==> config.mk <==
export PLATFORM = asap7
export DESIGN_NAME = led_stretch_pwm
export DESIGN_NICKNAME = d
export VERILOG_FILES = /design/src/rtl/led_stretch_pwm.sv
export SDC_FILE = /design/constraint.sdc
export NUM_CORES = 1
export LEC_CHECK = 0
export BUFFER_PORTS_ARGS = -buffer_cell BUFx2_ASAP7_75t_R
export CORE_MARGIN = 1.5
export CORE_UTILIZATION = 59
export CORNER = WC
export DETAILED_ROUTE_END_ITERATION = 10
export GPL_TIMING_DRIVEN = 1
export PLACE_DENSITY = 0.93
export SYNTH_ARGS = -nofsm -noshare
export SYNTH_HDL_FRONTEND = slang
export SYNTH_SLANG_ARGS = --single-unit
==> constraint.sdc <==
# times in ps, capacitances in fF
create_clock -name Clk -period 1210 [get_ports Clk]
set_input_delay 121 -clock Clk [delete_from_list [all_inputs] [get_ports Clk]]
set_output_delay 121 -clock Clk [all_outputs]
set_load 0.5 [all_outputs]
==> src/rtl/led_stretch_pwm.sv <==
// led_stretch_pwm: conditions the 8-bit LED export for the board LEDs.
// Each rising edge on a bit keeps that bit lit for at least STRETCH_CYCLES
// clocks, a global PWM gate scales brightness, and input changes are counted
// (saturating) for debug readback.
//
// Build option: define LED_STRETCH_EN to build the per-bit stretch counters.
// Without it the stretched vector is just the registered input; PWM and the
// change counter are identical in both builds.
//
// Single clock domain (Clk), synchronous active-high Reset.

module led_stretch_pwm #(
   parameter int WIDTH          = 8,
   parameter int STRETCH_CYCLES = 2500000,
   parameter int PWM_BITS       = 4
) (
   input  logic                Clk,
   input  logic                Reset,
   input  logic [WIDTH-1:0]    led_in,
   input  logic [PWM_BITS-1:0] brightness,
   output logic [WIDTH-1:0]    led_out,
   output logic                activity,
   output logic [15:0]         change_count
);

   // A stretch of zero cycles would make the counter width degenerate.
   if (STRETCH_CYCLES < 1) begin : g_bad_cfg
      $error("led_stretch_pwm: STRETCH_CYCLES must be >= 1");
   end

   localparam logic [15:0] CC_MAX = 16'hFFFF;

   logic [WIDTH-1:0]    led_q,          led_d;
   logic [PWM_BITS-1:0] bri_q,          bri_d;
   logic [PWM_BITS-1:0] pwm_cnt_q,      pwm_cnt_d;
   logic [WIDTH-1:0]    led_out_q,      led_out_d;
   logic                activity_q,     activity_d;
   logic [15:0]         change_count_q, change_count_d;

   logic [WIDTH-1:0]    stretched;
   logic                gate;

`ifdef LED_STRETCH_EN
   localparam int              CNT_W    = $clog2(STRETCH_CYCLES + 1);
   localparam logic [CNT_W-1:0] CNT_LOAD = CNT_W'(STRETCH_CYCLES);

   logic [WIDTH-1:0][CNT_W-1:0] cnt_q, cnt_d;

   // Per-bit stretch timers: reload on a rising edge (wins over decrement),
   // otherwise count down to zero; falling edges are ignored.
   always_comb begin
      cnt_d     = cnt_q;
      stretched = '0;
      for (int i = 0; i < WIDTH; i++) begin
         stretched[i] = led_q[i] | (cnt_q[i] != '0);
         if (led_in[i] & ~led_q[i]) begin
            cnt_d[i] = CNT_LOAD;
         end else if (cnt_q[i] != '0) begin
            cnt_d[i] = cnt_q[i] - CNT_W'(1);
         end
      end
   end

   // Stretch timer registers; reset aborts any stretch in progress.
   always_ff @(posedge Clk) begin
      if (Reset) begin
         cnt_q <= '0;
      end else begin
         cnt_q <= cnt_d;
      end
   end
`else
   // No stretching: the registered input drives the LEDs directly.
   assign stretched = led_q;
`endif

   // Input capture, PWM phase, gated output and saturating change counter.
   always_comb begin
      led_d     = led_in;
      bri_d     = brightness;
      pwm_cnt_d = pwm_cnt_q + PWM_BITS'(1);

      // All-ones brightness forces full on; otherwise duty = bri_q / 2^PWM_BITS.
      gate       = (bri_q == '1) | (pwm_cnt_q < bri_q);
      led_out_d  = stretched & {WIDTH{gate}};
      activity_d = |stretched;

      change_count_d = change_count_q;
      if ((led_in != led_q) && (change_count_q != CC_MAX)) begin
         change_count_d = change_count_q + 16'd1;
      end
   end

   // State registers; reset has priority over every update.
   always_ff @(posedge Clk) begin
      if (Reset) begin
         led_q          <= '0;
         bri_q          <= '0;
         pwm_cnt_q      <= '0;
         led_out_q      <= '0;
         activity_q     <= 1'b0;
         change_count_q <= '0;
      end else begin
         led_q          <= led_d;
         bri_q          <= bri_d;
         pwm_cnt_q      <= pwm_cnt_d;
         led_out_q      <= led_out_d;
         activity_q     <= activity_d;
         change_count_q <= change_count_d;
      end
   end

   assign led_out      = led_out_q;
   assign activity     = activity_q;
   assign change_count = change_count_q;

endmodule
==> flow_summary.yaml, run 1 <==
clock_tree:
  cts.sink_count: 41
  ctsLongestPathBuffers: 2
  clock_tree_from_tritoncts: "built"
  postCtsHoldBufs: 0
  cts_max_level: 2
  post_cts_resized: 0
  postCtsSetupBuffers: 0
  insertion_delay_ps: 84
  clock_tree.root_cell: "BUFx2_ASAP7_75t_R"
  cts-buffers-inserted: 5
  clkSlewWorstSetupHoldPaths_ps: 61
setup_path:
  timing.reg2reg.setup_slack_ps: 690
  timing.critical_path.to_type: "flip-flop"
  timing.setup.critical_path_class: "reg -> reg"
  cp_cell_sequence: "OR4x1 > OR5x2 > OAI22x1 > OR4x2 > AND3x1"
  critPathMaxFanout: 16
  worst_path_max_delay_cell: "DFFHQNx1_ASAP7_75t_R"
  kind_of_cell_adding_the_most_delay_to_the_critical_path: "simple AND/OR/NAND/NOR gates"
  required_ps: 1272
  rr_endpoint: "change_count[13]$_SDFFE_PP0P_"
  timing.critical_path.slowest_cell_delay_ps: 110
  critical_path.reg2reg.startpoint: "change_count[2]$_SDFFE_PP0P_"
  critPathArrivalTime_ps: 582
  worst-path-buf-inv: 0
  r2r.worst_path.cells: 5
  cp-start-kind: "flip-flop"
global_routing:
  maximum_number_of_pins_on_one_net_before_global_route_repair: 23
  grt-ovfl-total: 0
  grt_first_pass_wirelength_um: 665
  groute.usage.overall: 0.05842
  via_count_of_the_first_global_routing_pass: 1614
timing:
  finalSetupViolCount: 0
  rsz0062_at_grt: "no"
  crit_share_post_route: 0.4298
  worst_slew_pin_tran_ps: 191.1
  timing.fmax_mhz: 1923
  fin_worst_skew_ps: 9.685
  timing.final.crit_period_ps: 520.0
  slew_violations: 0
  max-slew-margin-rel: 0.4029
  final_hold_viol_count: 0
  totalNegativeSetupSlack_ps: 0
route:
  top_layer_used: "M5"
  wl_m2_um: 152
  routed-wl-m3_um: 196
  router_iterations_before_antenna_repair: 2
  average_vias_per_placed_instance: 5.961
  routed_wire_length_per_instance_um: 1.477
  drc_marker_count_from_the_first_detailed_route_iteration: 38
  m4WireLength_um: 47
  postRouteWirelength_um: 412
  antenna_left: 0
  routed-via-count: 1663
  drc_errors: 0
worst_hold_path:
  hold-path-cell-count: 2
  holdCritPathClass: "in -> reg"
  hold_path_end: "change_count[6]$_SDFFE_PP0P_"
  min-delay-start: "Reset"
pwr:
  design_power_total_w: 0.00005494
  pwr_density_cell_nw_per_um2: 1849
  power.internal_w: 0.00004056
  pwr-share-clk: 0.279
  power.switching_w: 0.00001402
  seq_power_share: 0.609
  combPwrFrac: 0.112
  irDropWorstVdd_mv: 0.3756
  p_leak_nw: 366.2
  swShare: 0.2551
synthesis:
  synth.top_cell.area_share: 0.4609
  post_synth_main_area_contributors: "DFFHQNx1_ASAP7_75t_R 46%, INVx1_ASAP7_75t_R 6.7%, XNOR2x2_ASAP7_75t_R 6.2%, AND2x2_ASAP7_75t_R 5.4%, AND3x1_ASAP7_75t_R 4.4%"
  synth.most_common_cell: "DFFHQNx1_ASAP7_75t_R"
  yosysTopAreaCell: "DFFHQNx1_ASAP7_75t_R"
  synth_seq_cells: 41
  synth-warning-count: 1
  asyncSetResetFlopFracSynth: 0
  synth_cell_types: 31
  synth.avg_cell_area_um2: 0.1323
  post_synth_instance_area_um2: 25.94
  ys.flop_type: "DFFHQNx1_ASAP7_75t_R"
  synthCells: 196
  post_synth_most_frequent_cells: "41 x DFFHQNx1_ASAP7_75t_R, 40 x INVx1_ASAP7_75t_R, 16 x AND2x2_ASAP7_75t_R"
  seq_area_frac_synth: 0.4609
  postSynthNetCount: 210
place:
  port_buffers: 38
  dp_hpwl_um: 327.8
  weighted_congestion_at_the_end_of_routability_driven_global_placement: 0.5002
  place.detailed.instances: 271
job:
  max_capacitance_violation_count: 0
die:
  die_ht_um: 9.630
  placementRows: 24
  floorplan.initialDensity: 0.6076
  die_area_um2: 92.74
  floorplan.core_area_um2: 42.69
  die_width_um: 9.630
  number_of_top_level_pins: 39
final_layout:
  post_route_cells_drive_above_1_share: 0.4113
  multi_input_comb_area_um2: 11.14
  area_delta_synth_final_pct: 14.56
  fillers: 219
  ff_latch_area_um2: 11.96
  final_nets: 244
  antenna_cells_inserted: 0
  layoutNonFillerInstCount: 279
status:
  outcome: "complete, no violations"
[registers in the layout (all words and copies together), names as in the netlist]
signal,count
bri_q,4
led_out,8
pwm_cnt_q,4
activity,1
led_q,8
change_count,16
[cell type report]
type                    instances  share of cell area
multi-input cells             103              0.3749
clock buffers                   5             0.01227
repair buffers                 39             0.09568
clock inverters                 3            0.008832
well taps                      48             0.04711
inverters                      40             0.05888
flip-flops and latches         41              0.4024
[metrics by stage]
stage                     setup slack [ps]  instance area, µm²  hold slack, ps    util
after floorplan                      736.3               25.94           90.43       -
after global placement               707.7               29.09           97.74  0.6814
after detailed placement             701.3               29.09           99.36  0.6814
after CTS                            695.0               29.71           49.87  0.6960
after global routing                 678.3               29.71           46.50  0.6960
final                                690.0               29.71           50.97  0.6960
[power by group through the flow]
stage | sequential [W] | clock [W] | combinational (W)
finish | 0.0000335 | 0.0000153 | 0.00000617
global route | 0.0000336 | 0.0000163 | 0.00000653
CTS | 0.0000335 | 0.0000155 | 0.00000624
detailed placement | 0.0000348 | 0 | 0.00000622
global placement | 0.0000347 | 0 | 0.00000611
floorplan | 0.0000346 | 0 | 0.00000488
[worst reg2reg max path, stage by stage, from the launching register on]
cell                  delay, ps
DFFHQNx1_ASAP7_75t_R        110
OR4x1_ASAP7_75t_R            84
OR5x2_ASAP7_75t_R           104
OAI22x1_ASAP7_75t_R          98
OR4x2_ASAP7_75t_R            67
AND3x1_ASAP7_75t_R           37
[cells in the final DEF (no fill, tap or decap)]
cell type,Yosys,routed
AOI211x1_ASAP7_75t_R,1,1
NAND2x1_ASAP7_75t_R,1,1
XNOR2x2_ASAP7_75t_R,10,10
OAI22x1_ASAP7_75t_R,1,1
OR2x2_ASAP7_75t_R,3,3
AO21x1_ASAP7_75t_R,7,7
XOR2x2_ASAP7_75t_R,1,1
OAI21x1_ASAP7_75t_R,6,6
OA21x2_ASAP7_75t_R,3,3
OR4x1_ASAP7_75t_R,5,5
INVx6_ASAP7_75t_R,0,1
AO22x1_ASAP7_75t_R,3,3
DFFHQNx1_ASAP7_75t_R,41,41
NOR2x1_ASAP7_75t_R,4,4
AND2x2_ASAP7_75t_R,16,16
BUFx2_ASAP7_75t_R,9,44
AND3x2_ASAP7_75t_R,1,1
OR2x4_ASAP7_75t_R,1,1
OA211x2_ASAP7_75t_R,6,6
AND3x1_ASAP7_75t_R,13,13
AND5x1_ASAP7_75t_R,1,1
INVx3_ASAP7_75t_R,0,2
OR3x1_ASAP7_75t_R,9,9
AO31x2_ASAP7_75t_R,1,1
AOI21x1_ASAP7_75t_R,2,2
OR5x2_ASAP7_75t_R,1,1
OA22x2_ASAP7_75t_R,1,1
AO32x1_ASAP7_75t_R,1,1
NOR3x1_ASAP7_75t_R,1,1
OR3x2_ASAP7_75t_R,1,1
INVx1_ASAP7_75t_R,40,40
OR4x2_ASAP7_75t_R,3,3
[cells by family (layout without fill, tap and decap cells)]
group | after synthesis | count (layout) | synth area share
DFF | 41 | 41 | 0.4609
and+or+nand+nor | 60 | 60 | 0.2164
AOI/OAI and AO/OA | 32 | 32 | 0.1450
buffers and inverters | 52 | 87 | 0.1096
xor gates and xnor gates | 11 | 11 | 0.06802
[how the worst max path moves through the flow]
stage / start / end / slack (ps) / cells after the start
after floorplan: change_count[2]$_SDFFE_PP0P_ / change_count[8]$_SDFFE_PP0P_ / 736 / 6
after global placement: change_count[0]$_SDFFE_PP0P_ / change_count[8]$_SDFFE_PP0P_ / 708 / 5
after detailed placement: change_count[2]$_SDFFE_PP0P_ / change_count[8]$_SDFFE_PP0P_ / 701 / 5
after CTS: change_count[6]$_SDFFE_PP0P_ / change_count[8]$_SDFFE_PP0P_ / 695 / 5
after global routing: change_count[2]$_SDFFE_PP0P_ / change_count[13]$_SDFFE_PP0P_ / 678 / 5
final: change_count[2]$_SDFFE_PP0P_ / change_count[13]$_SDFFE_PP0P_ / 690 / 5
[per-layer routing]
metal | vias up | global-route usage
M1 | 697 | -
M2 | 848 | 0.1122
M3 | 96 | 0.1149
M4 | 22 | 0.03243
M5 | 0 | 0.02665
M6 | 0 | 0
M7 | - | 0
Note: power is estimated with default switching activity, not from simulation.
==> run 2: changes to the inputs <==
Settings changed: ABC_AREA from default to 1, CORE_UTILIZATION 59 to 50, PLACE_DENSITY 0.93 to 0.85.
Clock period 1210 ps to 430 ps, I/O delays scaled along.
==> flow_summary.yaml, run 2 <==
place:
  place.detailed.instances: 308
  port_buffers: 38
  dp_hpwl_um: 344.9
  weighted_congestion_at_the_end_of_routability_driven_global_placement: 0.5158
  dpl_worst_slack_ps: 40.66
setup_path:
  critPathArrivalTime_ps: 463
  timing.critical_path.to_type: "flip-flop"
  timing.setup.critical_path_class: "reg -> reg"
  kind_of_cell_adding_the_most_delay_to_the_critical_path: "simple AND/OR/NAND/NOR gates"
  timing.critical_path.slowest_cell_delay_ps: 112
  cp_cell_sequence: "NOR2x2 > AND2x4 > NAND3x2 > NOR2x2 > NOR2x2 > BUFx6f > OAI21x1 > AOI21x1"
  cp-start-kind: "flip-flop"
  required_ps: 489
  worst-path-buf-inv: 1
  worst_path_max_delay_cell: "DFFHQNx1_ASAP7_75t_R"
  most_frequent_cell_on_the_critical_path: "NOR2x2_ASAP7_75t_R"
  critPathMaxFanout: 19
synthesis:
  synth_seq_cells: 41
  synth.most_common_cell: "DFFHQNx1_ASAP7_75t_R"
  synth-warning-count: 1
  ys.flop_type: "DFFHQNx1_ASAP7_75t_R"
  synth_cell_types: 22
  synth.avg_cell_area_um2: 0.1304
  post_synth_most_frequent_cells: "41 x DFFHQNx1_ASAP7_75t_R, 34 x INVx1_ASAP7_75t_R, 32 x NOR2x1_ASAP7_75t_R"
  seq_area_frac_synth: 0.4205
  synth.top_cell.area_share: 0.4205
  yosysTopAreaCell: "DFFHQNx1_ASAP7_75t_R"
  post_synth_main_area_contributors: "DFFHQNx1_ASAP7_75t_R 42%, NOR2x1_ASAP7_75t_R 9.8%, AOI21x1_ASAP7_75t_R 6.6%, AND2x2_ASAP7_75t_R 5.8%, INVx1_ASAP7_75t_R 5.2%"
  asyncSetResetFlopFracSynth: 0
  synthCells: 218
  post_synth_instance_area_um2: 28.43
  postSynthNetCount: 232
route:
  postRouteWirelength_um: 445
  drc_errors: 0
  antenna_left: 0
  drc_marker_count_from_the_first_detailed_route_iteration: 6
  router_iterations_before_antenna_repair: 3
  routed-via-count: 1795
  average_vias_per_placed_instance: 5.473
  routed_wire_length_per_instance_um: 1.357
timing:
  worst_slew_pin_tran_ps: 134.9
  timing.fmax_mhz: 2475
  final_hold_viol_count: 0
  slew_violations: 0
  setup_slack_ps: 26.01
  timing.final.crit_period_ps: 404.0
  max-slew-margin-rel: 0.5784
  rsz0062_at_grt: "no"
  totalNegativeSetupSlack_ps: 0
  fin_worst_skew_ps: 8.522
  crit_share_post_route: 0.9395
  finalSetupViolCount: 0
pwr:
  pwr_density_cell_nw_per_um2: 4777
  irDropWorstVdd_mv: 1.468
  p_leak_nw: 412.0
final_layout:
  final_common_cell: "BUFx2_ASAP7_75t_R"
  antenna_cells_inserted: 0
  area_delta_synth_final_pct: 20.10
  fillers: 300
  post_route_cells_drive_above_1_share: 0.3869
  largest_register_ffs: 16
  final_nets: 287
  layout.cells.most_common_list: "57 x BUFx2_ASAP7_75t_R, 41 x DFFHQNx1_ASAP7_75t_R, 34 x INVx1_ASAP7_75t_R"
  layoutNonFillerInstCount: 328
die:
  die_area_um2: 111.1
  die_ht_um: 10.54
  floorplan.core_area_um2: 54.72
  die_width_um: 10.54
  number_of_top_level_pins: 39
  placementRows: 27
  floorplan.initialDensity: 0.5196
clock_tree:
  ctsLongestPathBuffers: 2
  cts_max_level: 2
  insertion_delay_ps: 81
  clock_tree_from_tritoncts: "built"
  postCtsSetupBuffers: 0
  clkSlewWorstSetupHoldPaths_ps: 61
  clock_tree.root_cell: "BUFx2_ASAP7_75t_R"
  cts.sink_count: 41
  cts-buffers-inserted: 5
global_routing:
  grt_first_pass_wirelength_um: 752
  via_count_of_the_first_global_routing_pass: 1800
  grt-ovfl-total: 0
  groute.usage.overall: 0.05196
  maximum_number_of_pins_on_one_net_before_global_route_repair: 20
job:
  max_capacitance_violation_count: 0
worst_hold_path:
  holdCritPathClass: "in -> reg"
status:
  outcome: "complete, no violations"
run 2: cell families (layout without fill, tap and decap cells):
family                     Yosys count  count (layout)  synth area share
buffers and inverters               40              96           0.07231
DFF                                 41              41            0.4205
xor gates and xnor gates            13              13           0.07333
adders and majority gates            2               2          0.009231
and+or+nand+nor                     89              89            0.2979
AOI/OAI and AO/OA                   33              33            0.1267
run 2: repair_timing:
item | in CTS | in global routing
endpoints found under the hold margin | 12 | 0
hold buffers | 12 | 0
gates resized for setup | 0 | 0
run 2: where the power goes:
group	switching [W]	leakage [nW]	internal, W
logic	0.00000877	290	0.0000116
registers	0.00000262	111	0.0000914
clock network	0.0000297	11.1	0.0000187
total	0.0000411	412	0.000122
run 2: worst register-to-register path: stages, from the launching register on:
cell and delay, ps:
DFFHQNx1_ASAP7_75t_R 112, NOR2x2_ASAP7_75t_R 39, AND2x4_ASAP7_75t_R 43, NAND3x2_ASAP7_75t_R 30
NOR2x2_ASAP7_75t_R 26, NOR2x2_ASAP7_75t_R 31, BUFx6f_ASAP7_75t_R 51, OAI21x1_ASAP7_75t_R 29
AOI21x1_ASAP7_75t_R 20
run 2: area by class of cell:
type                            count  area, µm²  area share
Sequential cell                    41      11.96      0.3501
Multi-Input combinational cell    137      14.42      0.4223
Inverter                           35      1.545     0.04526
Timing Repair Buffer               53      3.937      0.1153
Tap cell                           54      1.575     0.04611
Clock inverter                      2     0.1458    0.004270
Clock buffer                        6     0.5686     0.01665
run 2: final timing paths:
path	from	end	slack, ps	cells past startpoint
setup / recovery	change_count[1]$_SDFFE_PP0P_	change_count[9]$_SDFFE_PP0P_	26	8
hold / removal	brightness[1]	bri_q[1]$_SDFF_PP0_	11	3
setup reg to reg	change_count[1]$_SDFFE_PP0P_	change_count[9]$_SDFFE_PP0P_	26	8
hold reg to reg	led_q[1]$_SDFF_PP0_	led_out[1]$_SDFF_PP0_	82	1
run 2: per-layer routing:
metal  global-route usage  wire length [µm]  vias up
M2                0.09498               164      923
M7                      0                 0        -
M3                 0.1119               220       73
M1                      -                 -      777
M5                0.01538                15        0
M6                      0                 0        0
M4                0.02903                45       22
run 2: metrics by stage:
step / power [W] / hold WS [ps] / util / cell area, µm²
after floorplan: 0.0001124 / 53.94 / - / 28.43
after global placement: 0.0001169 / 79.85 / 0.5950 / 32.56
after detailed placement: 0.0001172 / 80.07 / 0.5950 / 32.56
after CTS: 0.0001638 / 8.897 / 0.6240 / 34.15
after global routing: 0.0001670 / 6.986 / 0.6240 / 34.15
final: 0.0001631 / 10.86 / 0.6240 / 34.15
==> run 3: changes to the inputs <==
--- a/config.mk
+++ b/config.mk
@@ -6,5 +6,5 @@
 export NUM_CORES = 1
 export LEC_CHECK = 0
-export ABC_AREA = 1
+export ABC_AREA = 0
 export BUFFER_PORTS_ARGS = -buffer_cell BUFx2_ASAP7_75t_R
 export CORE_MARGIN = 1.5
@@ -14,4 +14,5 @@
 export GPL_TIMING_DRIVEN = 1
 export PLACE_DENSITY = 0.85
+export SLEW_MARGIN = 20
 export SYNTH_ARGS = -nofsm -noshare
 export SYNTH_HDL_FRONTEND = slang
==> constraint.sdc (replaced) <==
# times in ps, capacitances in fF
create_clock -name Clk -period 430 [get_ports Clk]
set_input_delay 21.5 -clock Clk [delete_from_list [all_inputs] [get_ports Clk]]
set_output_delay 21.5 -clock Clk [all_outputs]
set_load 0.5 [all_outputs]
==> flow_summary.yaml, run 3 (same netlist as run 1, synthesis figures left out) <==
pwr:
  design_power_total_w: 0.0001753
  p_leak_nw: 437.7
  irDropWorstVdd_mv: 1.312
  pwr_density_cell_nw_per_um2: 5171
final_layout:
  post_route_cells_drive_above_1_share: 0.5161
  final_common_cell: "BUFx2_ASAP7_75t_R"
  final_nets: 292
  fillers: 261
  utilization: 0.6724
  area_delta_synth_final_pct: 30.69
  layout.cells.most_common_list: "90 x BUFx2_ASAP7_75t_R, 41 x DFFHQNx1_ASAP7_75t_R, 40 x INVx1_ASAP7_75t_R"
  largest_register_ffs: 16
  antenna_cells_inserted: 0
die:
  placementRows: 26
  number_of_top_level_pins: 39
  die_area_um2: 104.1
  die_width_um: 10.20
  floorplan.core_area_um2: 50.42
  floorplan.initialDensity: 0.5145
  die_ht_um: 10.20
timing:
  timing.final.crit_period_ps: 428.3
  crit_share_post_route: 0.9960
  finalSetupViolCount: 0
  slew_violations: 0
  final_hold_viol_count: 0
  rsz0062_at_grt: "yes"
  max-slew-margin-rel: 0.5968
  fin_worst_skew_ps: 9.316
  worst_slew_pin_tran_ps: 129.0
  timing.fmax_mhz: 2335
  totalNegativeSetupSlack_ps: 0
route:
  routed-via-count: 1875
  antenna_left: 0
  average_vias_per_placed_instance: 5.665
  routed_wire_length_per_instance_um: 1.363
  postRouteWirelength_um: 451
  wl_m2_um: 172
  drc_errors: 0
  m4WireLength_um: 48
  routed-wl-m3_um: 214
  drc_marker_count_from_the_first_detailed_route_iteration: 22
  router_iterations_before_antenna_repair: 3
setup_path:
  critPathMaxFanout: 8
  timing.critical_path.to_type: "flip-flop"
  critPathArrivalTime_ps: 511
  cp-start-kind: "flip-flop"
  required_ps: 513
  timing.setup.critical_path_class: "reg -> reg"
global_routing:
  via_count_of_the_first_global_routing_pass: 1775
  grt_first_pass_wirelength_um: 734
  grt-ovfl-total: 0
  groute.usage.overall: 0.05536
  maximum_number_of_pins_on_one_net_before_global_route_repair: 15
clock_tree:
  insertion_delay_ps: 82
  cts_max_level: 2
  clkSlewWorstSetupHoldPaths_ps: 61
  cts.sink_count: 41
  ctsLongestPathBuffers: 2
  cts-buffers-inserted: 5
  clock_tree.root_cell: "BUFx2_ASAP7_75t_R"
  clock_tree_from_tritoncts: "built"
place:
  dp_hpwl_um: 340.4
  weighted_congestion_at_the_end_of_routability_driven_global_placement: 0.5186
  port_buffers: 38
job:
  max_capacitance_violation_count: 0
worst_hold_path:
  holdCritPathClass: "in -> reg"
status:
  outcome: "complete, no violations"
run 3: changes by cell type in the layout (fill, tap and decap cells not counted), sizes merged, moves of 5 or more:
cell,delta
OA211,+6
NAND2,-15
OR3,+9
NOR2,-31
AOI21,-14
BUF,+34
INV,+5
OR4,+8
run 3: metrics by stage:
stage | setup WS, ps | cells | hold WS, ps | cell area (µm²)
floorplan | -43.41 | 196 | 15.18 | 25.98
global placement | 11.49 | 291 | 54.05 | 30.38
detailed placement | -0.9741 | 291 | 55.32 | 30.38
CTS | 1.370 | 329 | 8.409 | 33.56
global route | -6.354 | 331 | 5.224 | 33.90
finish | 1.711 | 331 | 10.81 | 33.90
run 3: repair_timing:
| item | 4_1_cts | 5_1_grt |
|---|---|---|
| resized for setup | 0 | 2 |
| hold buffers | 27 | 0 |
| cloned | 0 | 0 |
| endpoints found under the setup margin | 3 | 8 |
| pin swaps | 1 | 3 |
| setup buffers | 3 | 2 |
| hold endpoints to repair | 16 | 0 |
run 3: metal layers:
| metal | part of all wire | global-route usage | up-vias |
|---|---|---|---|
| M4 | 0.11 | 0.03065 | 21 |
| M1 | - | - | 793 |
| M7 | 0 | 0 | - |
| M3 | 0.47 | 0.1106 | 99 |
| M6 | 0 | 0 | 0 |
| M5 | 0.035 | 0.01815 | 0 |
| M2 | 0.38 | 0.1108 | 962 |
run 3: path summary, 6_finish.rpt:
check / from / end / slack [ps] / cells after the start
max: change_count[3]$_SDFFE_PP0P_ / change_count[4]$_SDFFE_PP0P_ / 2 / 6
min reg2reg: led_q[0]$_SDFF_PP0_ / led_out[0]$_SDFF_PP0_ / 89 / 2
min: brightness[0] / bri_q[0]$_SDFF_PP0_ / 11 / 4
max reg2reg: change_count[3]$_SDFFE_PP0P_ / change_count[4]$_SDFFE_PP0P_ / 2 / 6
run 3: critical path, cell delays in order (launching register included):
cell and delay [ps]:
DFFHQNx1_ASAP7_75t_R 93, OR4x1_ASAP7_75t_R 71, OR5x2_ASAP7_75t_R 94, OAI22x1_ASAP7_75t_R 53, BUFx6f_ASAP7_75t_R 48, OAI21x1_ASAP7_75t_R 14
OA211x2_ASAP7_75t_R 56
run 3: cell type report:
class	count	area (µm²)	area share
flip-flops and latches	41	11.96	0.3527
multi-input cells	103	11.27	0.3325
repair buffers	87	6.430	0.1897
inverters	40	1.750	0.05161
well taps	52	1.516	0.04473
clock buffers	6	0.8019	0.02366
clock inverters	2	0.1750	0.005161
run 3: power breakdown:
part | internal (W) | leakage, nW | total, W | switching [W]
combinational | 0.0000132 | 310 | 0.0000213 | 0.00000781
clock | 0.0000298 | 17.4 | 0.0000604 | 0.0000306
sequential | 0.0000914 | 110 | 0.0000935 | 0.00000199
total | 0.000134 | 438 | 0.000175 | 0.0000404
